$ cat config.mk
export PLATFORM = asap7
export DESIGN_NAME = branch_predictor_table
export DESIGN_NICKNAME = d
export VERILOG_FILES = /design/src/rtl/control_unit_types_pkg.sv /design/src/rtl/branch_predictor_table_sat_counter.sv /design/src/rtl/branch_predictor_table.sv
export SDC_FILE = /design/constraint.sdc
export NUM_CORES = 1
export LEC_CHECK = 0
export ABC_AREA = 1
export BUFFER_PORTS_ARGS = -buffer_cell BUFx2_ASAP7_75t_R
export CAP_MARGIN = 20
export CORE_MARGIN = 1.5
export CORE_UTILIZATION = 30
export CORNER = BC
export DETAILED_ROUTE_END_ITERATION = 8
export GPL_TIMING_DRIVEN = 0
export PLACE_DENSITY = 0.53
export SKIP_CTS_REPAIR_TIMING = 1
export SYNTH_ARGS = -nofsm -noshare
export SYNTH_HDL_FRONTEND = slang
export SYNTH_SLANG_ARGS = --single-unit
export TNS_END_PERCENT = 20
$ cat constraint.sdc
# times in ps, capacitances in fF
create_clock -name CLK -period 480 [get_ports CLK]
set_input_delay 48 -clock CLK [delete_from_list [all_inputs] [get_ports CLK]]
set_output_delay 48 -clock CLK [all_outputs]
set_load 1 [all_outputs]
$ cat src/rtl/control_unit_types_pkg.sv
// Shared control-unit types: opfunc encoding plus the branch-predictor
// metadata that travels from fetch to resolve.
package control_unit_types_pkg;

  typedef enum logic [3:0] {
    OADD, OSUB, OAND, OOR, OXOR, OSLT, OSLL, OSRL,
    OLW,  OSW,  OBEQ, OBNE, OJAL, OJALR, OLUI, ONOP
  } opfunc_t;

  // Sized for the default INDEX_W=2 predictor instantiation.
  localparam int PRED_IDX_W = 2;

  typedef struct packed {
    logic [PRED_IDX_W-1:0] idx;
    logic                  pred;
  } pred_meta_t;

  function automatic logic is_cond_branch(opfunc_t op);
    return (op == OBEQ) || (op == OBNE);
  endfunction

endpackage

$ cat src/rtl/branch_predictor_table_sat_counter.sv
// One W-bit saturating up/down counter of the pattern history table,
// loaded with a caller-supplied value on reset.
module bp_sat_counter #(
  parameter int W = 2
) (
  input  logic         CLK,
  input  logic         nRST,
  input  logic         en,
  input  logic         up,
  input  logic [W-1:0] init,
  output logic [W-1:0] cnt
);

  localparam logic [W-1:0] CNT_MAX = {W{1'b1}};

  logic [W-1:0] cnt_q, cnt_d;

  always_comb begin
    cnt_d = cnt_q;
    if (en) begin
      if (up && (cnt_q != CNT_MAX)) begin
        cnt_d = cnt_q + W'(1);
      end else if (!up && (cnt_q != '0)) begin
        cnt_d = cnt_q - W'(1);
      end
    end
  end

  always_ff @(posedge CLK) begin
    if (!nRST) begin
      cnt_q <= init;
    end else begin
      cnt_q <= cnt_d;
    end
  end

  assign cnt = cnt_q;

endmodule

$ cat src/rtl/branch_predictor_table.sv
// Pattern-history-table branch predictor: combinational lookup from fetch,
// registered training from resolve, optional gshare history and miss stats.
module branch_predictor_table
  import control_unit_types_pkg::*;
#(
  parameter int INDEX_W = 2,
  parameter int CNT_W   = 2,
  parameter int HIST_W  = 0,
  parameter int STAT_W  = 16
) (
  input  logic                                 CLK,
  input  logic                                 nRST,
  input  logic [INDEX_W-1:0]                   lk_pcidx,
  output logic                                 lk_taken,
  output logic [INDEX_W-1:0]                   lk_idx,
  input  logic                                 up_valid,
  input  opfunc_t                              up_opfunc,
  input  logic [INDEX_W-1:0]                   up_idx,
  input  logic                                 up_taken,
  input  logic                                 up_pred,
  output logic [((HIST_W > 0) ? HIST_W : 1)-1:0] ghist,
  output logic [STAT_W-1:0]                    miss_cnt
);

  localparam int DEPTH = 1 << INDEX_W;
  localparam int GH_W  = (HIST_W > 0) ? HIST_W : 1;
  localparam logic [CNT_W-1:0]  CNT_INIT = CNT_W'((1 << (CNT_W - 1)) - 1);
  localparam logic [STAT_W-1:0] STAT_MAX = {STAT_W{1'b1}};

  logic                 train;
  logic [CNT_W-1:0]     cnt [DEPTH];
  logic [STAT_W-1:0]    miss_q, miss_d;

  assign train = up_valid && is_cond_branch(up_opfunc);

  for (genvar g = 0; g < DEPTH; g++) begin : g_pht
    bp_sat_counter #(.W(CNT_W)) u_cnt (
      .CLK  (CLK),
      .nRST (nRST),
      .en   (train && (up_idx == INDEX_W'(g))),
      .up   (up_taken),
      .init (CNT_INIT),
      .cnt  (cnt[g])
    );
  end

  // History is non-speculative: it only shifts when a branch resolves.
  if (HIST_W > 0) begin : g_gshare
    logic [GH_W-1:0] ghist_q, ghist_d;

    always_comb begin
      ghist_d = ghist_q;
      if (train) begin
        ghist_d = GH_W'({ghist_q, up_taken});
      end
    end

    always_ff @(posedge CLK) begin
      if (!nRST) begin
        ghist_q <= '0;
      end else begin
        ghist_q <= ghist_d;
      end
    end

    assign ghist  = ghist_q;
    assign lk_idx = lk_pcidx ^ INDEX_W'(ghist_q);
  end else begin : g_pc_index
    assign ghist  = '0;
    assign lk_idx = lk_pcidx;
  end

  assign lk_taken = cnt[lk_idx][CNT_W-1];

  always_comb begin
    miss_d = miss_q;
    if (train && (up_taken != up_pred) && (miss_q != STAT_MAX)) begin
      miss_d = miss_q + STAT_W'(1);
    end
  end

  always_ff @(posedge CLK) begin
    if (!nRST) begin
      miss_q <= '0;
    end else begin
      miss_q <= miss_d;
    end
  end

  assign miss_cnt = miss_q;

endmodule

# After elaboration in Yosys (flattened, before gate mapping)

Index checks and enable logic that the tools add are counted.

Register bits after elaboration: 24
Bits in latches: 0
Memory bits (writable): 0
Memory bits (read-only): 0
Word-level logic and storage cells: 68
Memories kept: 0

Add/sub/neg operators: 9
Multipliers: 0
Divide/modulo/power cells: 0
Magnitude comparators: 1
Equality and inequality tests: 11
Shift-type cells: 0
Mux-type cells: 11
Bitwise operators: 1
Reductions and logical operators: 30

Operators by type and width:

| cell                                                      | count |
|---|---|
| two-way mux 2 bit                                         | 10 |
| adder 16 x 1 -> 16 bit (second input constant)            | 1 |
| != test 16 bit (second input constant)                    | 1 |
| nonzero test 2 bit                                        | 8 |
| logical AND 1 bit                                         | 15 |
| adder 2 x 1 -> 2 bit (second input constant)              | 4 |
| equality test 4 bit (second input constant)               | 2 |
| != test 2 bit (second input constant)                     | 4 |
| AND reduction 2 bit                                       | 4 |
| subtractor 2 x 1 -> 2 bit (second input constant)         | 4 |
| binary-select mux 2 bit (select 2 bit)                    | 1 |
| equality test 2 bit (second input constant)               | 2 |
| greater-or-equal comparator 3 bit (second input constant) | 1 |
| NOT 2 -> 3 bit                                            | 1 |
| equality test 2 x 1 -> 1 bit (second input constant)      | 1 |
| logical NOT 2 bit                                         | 1 |
| logical NOT 1 bit                                         | 1 |
| logical OR 1 bit                                          | 1 |
| != test 1 bit                                             | 1 |

# Longest topological paths before layout

Gate-level depths: netlist (run 1).

Depth in word-level cells: 5
Mapped depth: 9
Depth with buffers taken out: 8

# By module

Synthesis (run 1) repeated with hierarchy kept, for this count alone.

Cells, all modules: 271
Area total of the unflattened synthesis: 30.151 sq um

By module, submodules not included:

| module                 | instances | cells each | area each (sq um) | sequential area each (sq um) |
|---|---|---|---|---|
| branch_predictor_table | 1         | 171        | 18.837            | 4.666 |
| bp_sat_counter         | 4         | 25         | 2.829             | 0.583 |

# Worst setup path before layout (run 1)

No wires, ideal clock.

Path type: input to register
Start: input port up_taken
End: register miss_q[10], in the netlist miss_cnt[10]
Data arrival time: 183.6 ps
Setup slack: 284.7 ps
Cell stages on the path: 8
Path through: BUFx6f > XOR2x2 > NAND2x1 > AOI21x1 > INVx2 > BUFx6f > NAND2x1 > AOI21x1

Cells in the longest elaborated chain, start to end: 3

Ends and longest elaborated chain:

| element                         | RTL line                     | text |
|---|---|---|
| from (decl)                     | branch_predictor_table.sv:19 | `input logic up_taken,` |
| != test 1 bit                   | branch_predictor_table.sv:77 | `if (train && (up_taken != up_pred) && (miss_q != STAT_MAX)) begin` |
| logical AND 1 bit (2 in series) | branch_predictor_table.sv:77 |  |
| to (signal assigned)            | branch_predictor_table.sv:86 | `miss_q <= miss_d;` |
| to (decl)                       | branch_predictor_table.sv:32 | `logic [STAT_W-1:0] miss_q, miss_d;` |

No other way between the ends.
A chain may end at the register's enable or synchronous reset.

# Worst setup path in the final report (run 1)

Start: register miss_q[4], in the netlist miss_cnt[4]
End: register miss_q[14], in the netlist miss_cnt[14]

Cells in the longest elaborated chain, start to end: 2
Elaborated cells on any way between the ends: 3
Classes of those cells: add/sub (1); eq/ne (1); reduce/logical (1)

Ends and longest elaborated chain:

| element |
|---|
| parallel branches: the longest is 2 deep, another holds adder 16 x 1 -> 16 bit |

Several ways; the timed one is not identified.

==> flow_metrics.env, run 1 <==
export IMPL_path_class="flop to flop"
export IMPL_yosys_top_cells_count="NAND2x1, NOR2x1, INVx1"
export IMPL_totalWireLength_um=458
export IMPL_syn_avg_cell_area_um2=0.115
export IMPL_cts_root_buf="BUFx2"
export IMPL_vias=1715
export IMPL_cts_tree="built"
export IMPL_fin_nets=263
export IMPL_drc=0
export IMPL_area_delta_synth_final_pct=16.7
export IMPL_rows=33
export IMPL_grt_max_degree=13
export IMPL_vias_per_cell=5.46
export IMPL_hpwl_um=373
export IMPL_min_period_ps=216
export IMPL_syn_cell_area_um2=25.0
export IMPL_final_core_util_pct=36.1
export IMPL_worstSetupStartpointType="flop"
export IMPL_max_freq_mhz=4630
export IMPL_htreeDepth=1
export IMPL_drive_above_1_share_pct=28.2
export IMPL_rrSetupSlack_ps=264
export IMPL_finalSetupTns_ps=0
export IMPL_grt_overflow_total=0
export IMPL_clockBufferDepth=2
export IMPL_cp_required_ps=504
export IMPL_worstMarginPinSlew_ps=77.3
export IMPL_yosysTopAreaCellShare_pct=28.0
export IMPL_arrival_ps=240
export IMPL_power_uw=122
export IMPL_whs_ps=27.8
export IMPL_hp_class="primary input to flop"
export IMPL_seqCellArea_um2=7.00
export IMPL_p_per_area_nw_per_um2=4190
export IMPL_outcome="finished, final reports clean"
export IMPL_fin_crit_sh_pct=45.0
export IMPL_startpoint="miss_cnt[4]"
export IMPL_grt_setup_unrepaired="no"
export IMPL_min_from="nRST"
export IMPL_ys_ff_latch=24
export IMPL_first_global_vias=1694
export IMPL_grt_pass1_wl_um=756
export IMPL_antennaDiodeCount=0
export IMPL_fill_cells=430
export IMPL_cts_made_buffers=3
export IMPL_grtUsageTotal_pct=3.89
export IMPL_max_cap_violations=0
export IMPL_drtIter0Drc=25
export IMPL_worstSkewPairLatency_ps=37
export IMPL_synth_area_leader_cell="DFFHQNx1"
export IMPL_yosysMostFrequentCell="NAND2x1"
export IMPL_multi_input_area_um2=15.8
export IMPL_setup_viol=0
export IMPL_boundaryPins=33
export IMPL_finalHoldViolations=0
export IMPL_slew_violations=0
export IMPL_path_clk_slew_ps=31
export IMPL_clock_skew_ps=3.55
export IMPL_syn_nets=230
export IMPL_syn_inst=217
export IMPL_synth_cell_type_count=20
export IMPL_ys_async_sr_fraction_pct=0
export IMPL_die_area_um2=147
export IMPL_dieHeight_um=12.1
export IMPL_gp_congestion=0.492
export IMPL_synth_flop_cell="DFFHQNx1"
export IMPL_slew_headroom_pct=75.8
export IMPL_reg2reg_from="miss_cnt[4]"
export IMPL_synth_warnings=1
export IMPL_start_util_pct=31.0
export IMPL_wl_per_cell_um=1.46
export IMPL_cts_sinks=24
export IMPL_endpoint_kind="flop"
export IMPL_dr_pass1_iters=2
export IMPL_yosysSeqAreaShare_pct=28.0
export IMPL_leakage_nw=17.1
export IMPL_worstPathMaxFanout=10
export IMPL_die_w_um=12.1
export IMPL_drtAntennaViolNets=0
export IMPL_synth_area_top_cells="DFFHQNx1, NAND2x1, AOI21x1"
export IMPL_core_um2=80.8
export IMPL_io_buffer_count=28
export IMPL_vdd_drop_max_mv=1.18
## report_power, final
part,switching [mW],internal (mW),total [mW]
clock network,0.0235,0.00863,0.0321
logic,0.00823,0.00620,0.0144
registers,0.000417,0.0753,0.0757
total,0.0321,0.0901,0.122
## final timing paths
| path | end | depth (start not counted) |
|---|---|---|
| setup / recovery | miss_cnt[14] | 7 |
| hold / removal | miss_cnt[0] | 3 |
| setup reg to reg | miss_cnt[14] | 7 |
| hold reg to reg | g_pht[3].u_cnt.cnt[0] | 1 |
## sequential cells by signal, summed over array words and instances (netlist names)
signal	count
g_pht.u_cnt.cnt	8
miss_cnt	16
## through the flow
stage | worst slack [ps] | std cells | cell area [um^2]
after floorplan | 285 | 217 | 25.0
after global placement | 260 | 311 | 29.0
after detailed placement | 260 | 311 | 29.0
after CTS | 264 | 314 | 29.2
after global routing | 254 | 314 | 29.2
final | 264 | 314 | 29.2
## layout make-up
cell class	count	share of cell area (%)
tap	66	6.59
timing repair buffer	28	6.99
multi-input combinational	152	54.0
inverter	31	4.69
buffer	9	2.85
sequential	24	24.0
tie	1	0.150
clock buffer	3	0.749
## logic make-up (layout without fill, tap and decap cells)
| group | Yosys count | in the layout | synth area share, % |
|---|---|---|---|
| AO/OA/AOI/OAI | 56 | 56 | 25.2 |
| AND/OR/NAND/NOR | 84 | 84 | 30.7 |
| other | 1 | 1 | 0.175 |
| buffers and inverters | 40 | 71 | 8.80 |
| adder cells (fa/ha/maj) | 4 | 4 | 2.10 |
| flip-flops | 24 | 24 | 28.0 |
| XOR/XNOR | 8 | 8 | 5.13 |
## worst max-delay path, cell delays in order (launching register included)
cell and delay, ps:
DFFHQNx1 53, NOR2x1 21, NAND2x1 18, NOR2x2 18, AOI21x1 33, BUFx3 33, OAI21x1 13, AOI21x1 10
## cell usage in the layout, fill, tap and decap left out
cell type / count
BUFx6f: 2
NOR2x2: 2
INVx1: 30
AOI21x1: 26
MAJx2: 4
AND2x2: 4
XOR2x2: 8
NAND2x1: 38
NAND2x2: 1
OA21x2: 10
AO21x1: 3
AND3x1: 5
TIELOx1: 1
INVx2: 1
NAND3x1: 2
NOR2x1: 32
OAI21x1: 17
BUFx2: 36
BUFx3: 2
DFFHQNx1: 24
## metal layers
metal / up-vias / global-route usage (%) / wire (um) / share of wire (%)
M5: 0 / 1.82 / 26 / 5.7
M3: 57 / 7.17 / 208 / 45
M2: 897 / 9.05 / 195 / 43
M4: 23 / 1.04 / 28 / 6.1
M7: - / 0 / 0 / 0
M6: 0 / 0 / 0 / 0
M1: 738 / - / - / -
(Power assumes the default switching activity.)
==> run 2, diff against run 1 <==
clock period = 222 ps   (was 480 ps; I/O delays follow)
==> run 2 against run 1 <==
  * Worst hold slack lost 26 ps
  * Core utilization grew 0.32 points
  * Fmax rose by 7.1%
==> flow_metrics.env, run 2 (synthesis gave the netlist of run 1 again) <==
export IMPL_outcome="finished, final reports clean"
export IMPL_grt_overflow_total=0
export IMPL_gp_congestion=0.492
export IMPL_endpoint_kind="flop"
export IMPL_area_delta_synth_final_pct=17.8
export IMPL_fill_cells=428
export IMPL_leakage_nw=17.4
export IMPL_core_um2=80.8
export IMPL_largest_reg_flops=16
export IMPL_holdPathEnd="miss_cnt[0]"
export IMPL_drtAntennaViolNets=0
export IMPL_highest_signal_layer="M5"
export IMPL_worstPathMaxFanout=10
export IMPL_most_common_layout_cells="NAND2x1, BUFx2, NOR2x1"
export IMPL_worstMarginPinSlew_ps=77.7
export IMPL_cts_root_buf="BUFx2"
export IMPL_vias=1740
export IMPL_r2r_cells=7
export IMPL_cts_made_buffers=3
export IMPL_hp_class="primary input to flop"
export IMPL_multi_input_area_um2=15.8
export IMPL_start_util_pct=31.0
export IMPL_worstSetupStartpointType="flop"
export IMPL_fin_crit_sh_pct=90.9
export IMPL_wl_per_cell_um=1.45
export IMPL_vias_per_cell=5.49
export IMPL_finalHoldViolations=0
export IMPL_max_cap_violations=0
export IMPL_reg2reg_from="miss_cnt[4]"
export IMPL_startpoint="miss_cnt[4]"
export IMPL_slew_violations=0
export IMPL_drtIter0Drc=29
export IMPL_die_area_um2=147
export IMPL_totalWireLength_um=460
export IMPL_seqCellArea_um2=7.00
export IMPL_grt_setup_unrepaired="no"
export IMPL_dr_pass1_iters=2
export IMPL_min_period_ps=202
export IMPL_hold_path_depth=3
export IMPL_vdd_drop_max_mv=2.58
export IMPL_dieHeight_um=12.1
export IMPL_wl_m2_um=196
export IMPL_cts_tree="built"
export IMPL_drc=0
export IMPL_grt_pass1_wl_um=756
export IMPL_cts_sinks=24
export IMPL_rows=33
export IMPL_r2r_end="miss_cnt[14]"
export IMPL_worstSkewPairLatency_ps=37
export IMPL_m4WireLength_um=29
export IMPL_first_global_vias=1694
export IMPL_min_from="nRST"
export IMPL_arrival_ps=226
export IMPL_slew_headroom_pct=75.7
export IMPL_grt_max_degree=13
export IMPL_max_freq_mhz=4960
export IMPL_antennaDiodeCount=0
export IMPL_placed_cells=311
export IMPL_wl_m3_um=207
export IMPL_final_common_cell="NAND2x1"
export IMPL_hpwl_um=373
export IMPL_clock_skew_ps=3.25
export IMPL_power_uw=266
export IMPL_path_clk_slew_ps=31
export IMPL_fin_nets=266
export IMPL_htreeDepth=1
export IMPL_stdcell_count=317
export IMPL_p_per_area_nw_per_um2=9010
export IMPL_finalSetupTns_ps=0
export IMPL_rrSetupSlack_ps=20
export IMPL_boundaryPins=33
export IMPL_drive_above_1_share_pct=29.1
export IMPL_path_class="flop to flop"
export IMPL_clockBufferDepth=2
export IMPL_cp_required_ps=247
export IMPL_io_buffer_count=28
export IMPL_die_w_um=12.1
export IMPL_setup_viol=0
export IMPL_grtUsageTotal_pct=3.89
==> run 2: changes by cell type in the layout (fill, tap and decap cells not counted) <==
cell,delta
BUFx3,+3
==> run 2: worst max-delay path by stage <==
stage	endpoint	slack, ps
detailed placement	miss_cnt[10]	7
CTS	miss_cnt[14]	6
finish	miss_cnt[14]	20
global route	miss_cnt[14]	11
floorplan	miss_cnt[10]	27
global placement	miss_cnt[10]	6
==> run 2: per-layer routing <==
metal	track usage (%)	vias up
M1	-	744
M2	9.05	909
M3	7.17	64
M4	1.04	23
M5	1.82	0
M6	0	0
M7	0	-
==> run 2: area by class of cell <==
type                            count  area share (%)
Multi-Input combinational cell    152            53.5
Sequential cell                    24            23.8
Timing Repair Buffer               31            7.82
Tap cell                           66            6.53
Inverter                           31            4.65
Buffer                              9            2.82
Clock buffer                        3           0.742
Tie cell                            1           0.148
==> run 2: power breakdown <==
part	switching, mW	total, mW	internal (mW)
clock	0.0514	0.0701	0.0187
sequential	0.000902	0.164	0.163
combinational	0.0179	0.0318	0.0139
==> run 2: critical path, cell delays in order (launching register included) <==
cell and delay, ps:
DFFHQNx1 53, NOR2x1 21, NAND2x1 18, NOR2x2 18
AOI21x1 23, BUFx3 30, OAI21x1 13, AOI21x1 10
==> run 2: stage by stage <==
step	worst slack (ps)	util [%]	area, um^2	hold WS [ps]
after floorplan	27.3	-	25.0	37.7
after global placement	5.51	35.9	29.0	39.1
after detailed placement	6.72	35.9	29.0	39.1
after CTS	5.74	36.1	29.2	1.42
after global routing	11.2	36.5	29.5	0.312
final	20.3	36.5	29.5	1.89
==> run 3, diff against run 2 <==
CELL_PAD_IN_SITES_DETAIL_PLACEMENT = 0   (was default)
CELL_PAD_IN_SITES_GLOBAL_PLACEMENT = 1   (was default)
PLACE_DENSITY = 0.63   (was 0.53)
==> run 3 against run 2 <==
  * Worst hold slack improved by 9.2 ps
  * Cell count rose by 0.32%
  * Total power grew 6.1%
  * Critical path depth unchanged
  * First-iteration DRC count fell by 59%
  * Core utilization grew 0.13 points
  * Final area increased by 0.35%
  * Setup slack worse by 0.54 ps
  * Fmax is 0.27% lower
  * Via count down 0.86%
  * Sequential share of layout area down 0.082 points
  * Non-clock buffer count unchanged
  * Critical endpoint unchanged
  * Highest routed layer unchanged
==> flow_metrics.env, run 3 (synthesis gave the netlist of run 1 again) <==
export IMPL_outcome="finished, final reports clean"
export IMPL_final_common_cell="NAND2x1"
export IMPL_slew_headroom_pct=76.1
export IMPL_dieHeight_um=12.1
export IMPL_gp_congestion=0.502
export IMPL_grt_overflow_total=0
export IMPL_hp_class="primary input to flop"
export IMPL_drtAntennaViolNets=0
export IMPL_worstSkewPairLatency_ps=38
export IMPL_boundaryPins=33
export IMPL_htreeDepth=1
export IMPL_vias=1725
export IMPL_antennaDiodeCount=0
export IMPL_stdcell_count=318
export IMPL_grt_pass1_wl_um=789
export IMPL_die_w_um=12.1
export IMPL_worstSetupStartpointType="flop"
export IMPL_io_buffer_count=28
export IMPL_wl_m3_um=217
export IMPL_path_class="flop to flop"
export IMPL_leakage_nw=17.4
export IMPL_dpl_instance_area_um2=29.0
export IMPL_power_uw=282
export IMPL_finalHoldViolations=0
export IMPL_finalSetupTns_ps=0
export IMPL_fill_cells=437
export IMPL_totalWireLength_um=471
export IMPL_fin_crit_sh_pct=91.1
export IMPL_slew_violations=0
export IMPL_cts_root_buf="BUFx2"
export IMPL_p_per_area_nw_per_um2=9530
export IMPL_wl_per_cell_um=1.48
export IMPL_start_util_pct=31.0
export IMPL_post_place_ws_ps=3.78
export IMPL_grt_max_degree=14
export IMPL_grt_setup_unrepaired="no"
export IMPL_rows=33
export IMPL_min_period_ps=202
export IMPL_dr_pass1_iters=2
export IMPL_clockBufferDepth=2
export IMPL_hpwl_um=375
export IMPL_grtUsageTotal_pct=4.07
export IMPL_worstMarginPinSlew_ps=76.5
export IMPL_first_global_vias=1722
export IMPL_fin_nets=266
export IMPL_wl_m2_um=206
export IMPL_worstPathMaxFanout=10
export IMPL_max_cap_violations=0
export IMPL_cp_required_ps=248
export IMPL_drc=0
export IMPL_endpoint_kind="flop"
export IMPL_placed_cells=311
export IMPL_setup_viol=0
export IMPL_vdd_drop_max_mv=3.10
export IMPL_drive_above_1_share_pct=29.4
export IMPL_path_clk_slew_ps=34
export IMPL_max_freq_mhz=4940
export IMPL_final_cell_area_um2=29.6
export IMPL_area_delta_synth_final_pct=18.2
export IMPL_largest_reg_flops=16
export IMPL_cts_made_buffers=3
export IMPL_arrival_ps=228
export IMPL_die_area_um2=147
export IMPL_drtIter0Drc=12
export IMPL_cts_tree="built"
export IMPL_cts_sinks=24
export IMPL_fin_ws_ps=19.8
export IMPL_core_um2=80.8
export IMPL_most_common_layout_cells="NAND2x1, BUFx2, NOR2x1"
export IMPL_vias_per_cell=5.42
export IMPL_m4WireLength_um=19
export IMPL_clock_skew_ps=3.51
[run 3: critical path: stages, from the launching register on]
cell and delay [ps]:
DFFHQNx1 55, NOR2x1 21, NAND2x1 23, NOR2x1 16, AOI21x1 19, BUFx3 30, OAI21x1 13, AOI21x1 10
[run 3: layout make-up]
class	instances	area (um^2)	share of cell area (%)
Buffer	9	0.831	2.81
Tap cell	66	1.92	6.51
Timing Repair Buffer	31	2.29	7.74
Sequential cell	24	7.00	23.7
Clock buffer	4	0.335	1.13
Multi-Input combinational cell	152	15.8	53.4
Tie cell	1	0.0437	0.148
Inverter	31	1.37	4.64
[run 3: final timing paths]
kind / depth (start not counted) / from / slack, ps / end
max: 7 / miss_cnt[9] / 20 / miss_cnt[14]
min: 3 / up_taken / 11 / g_pht[1].u_cnt.cnt[1]
max reg2reg: 7 / miss_cnt[9] / 20 / miss_cnt[14]
min reg2reg: 1 / g_pht[2].u_cnt.cnt[0] / 41 / g_pht[2].u_cnt.cnt[0]
[run 3: where the power goes]
| group | leakage [nW] | switching, mW | total [mW] | internal [mW] |
|---|---|---|---|---|
| Combinational | 13.4 | 0.0180 | 0.0320 | 0.0140 |
| Sequential | 3.80 | 0.000909 | 0.164 | 0.163 |
| Clock | 0.217 | 0.0567 | 0.0861 | 0.0294 |
[run 3: metal layers]
metal  track usage, %  vias up  part of all wire [%]
M2               9.50      916                    44
M6                  0        0                     0
M5               1.82        0                   5.9
M4               1.02       24                   4.0
M1                  -      745                     -
M7                  0        -                     0
M3               7.60       40                    46
[run 3: through the flow]
stage	hold slack (ps)	util (%)
2_1_floorplan	37.7	-
3_3_place_gp	39.5	35.9
3_5_place_dp	39.4	35.9
4_1_cts	-0.0984	36.3
5_1_grt	9.56	36.6
6_report	11.1	36.6
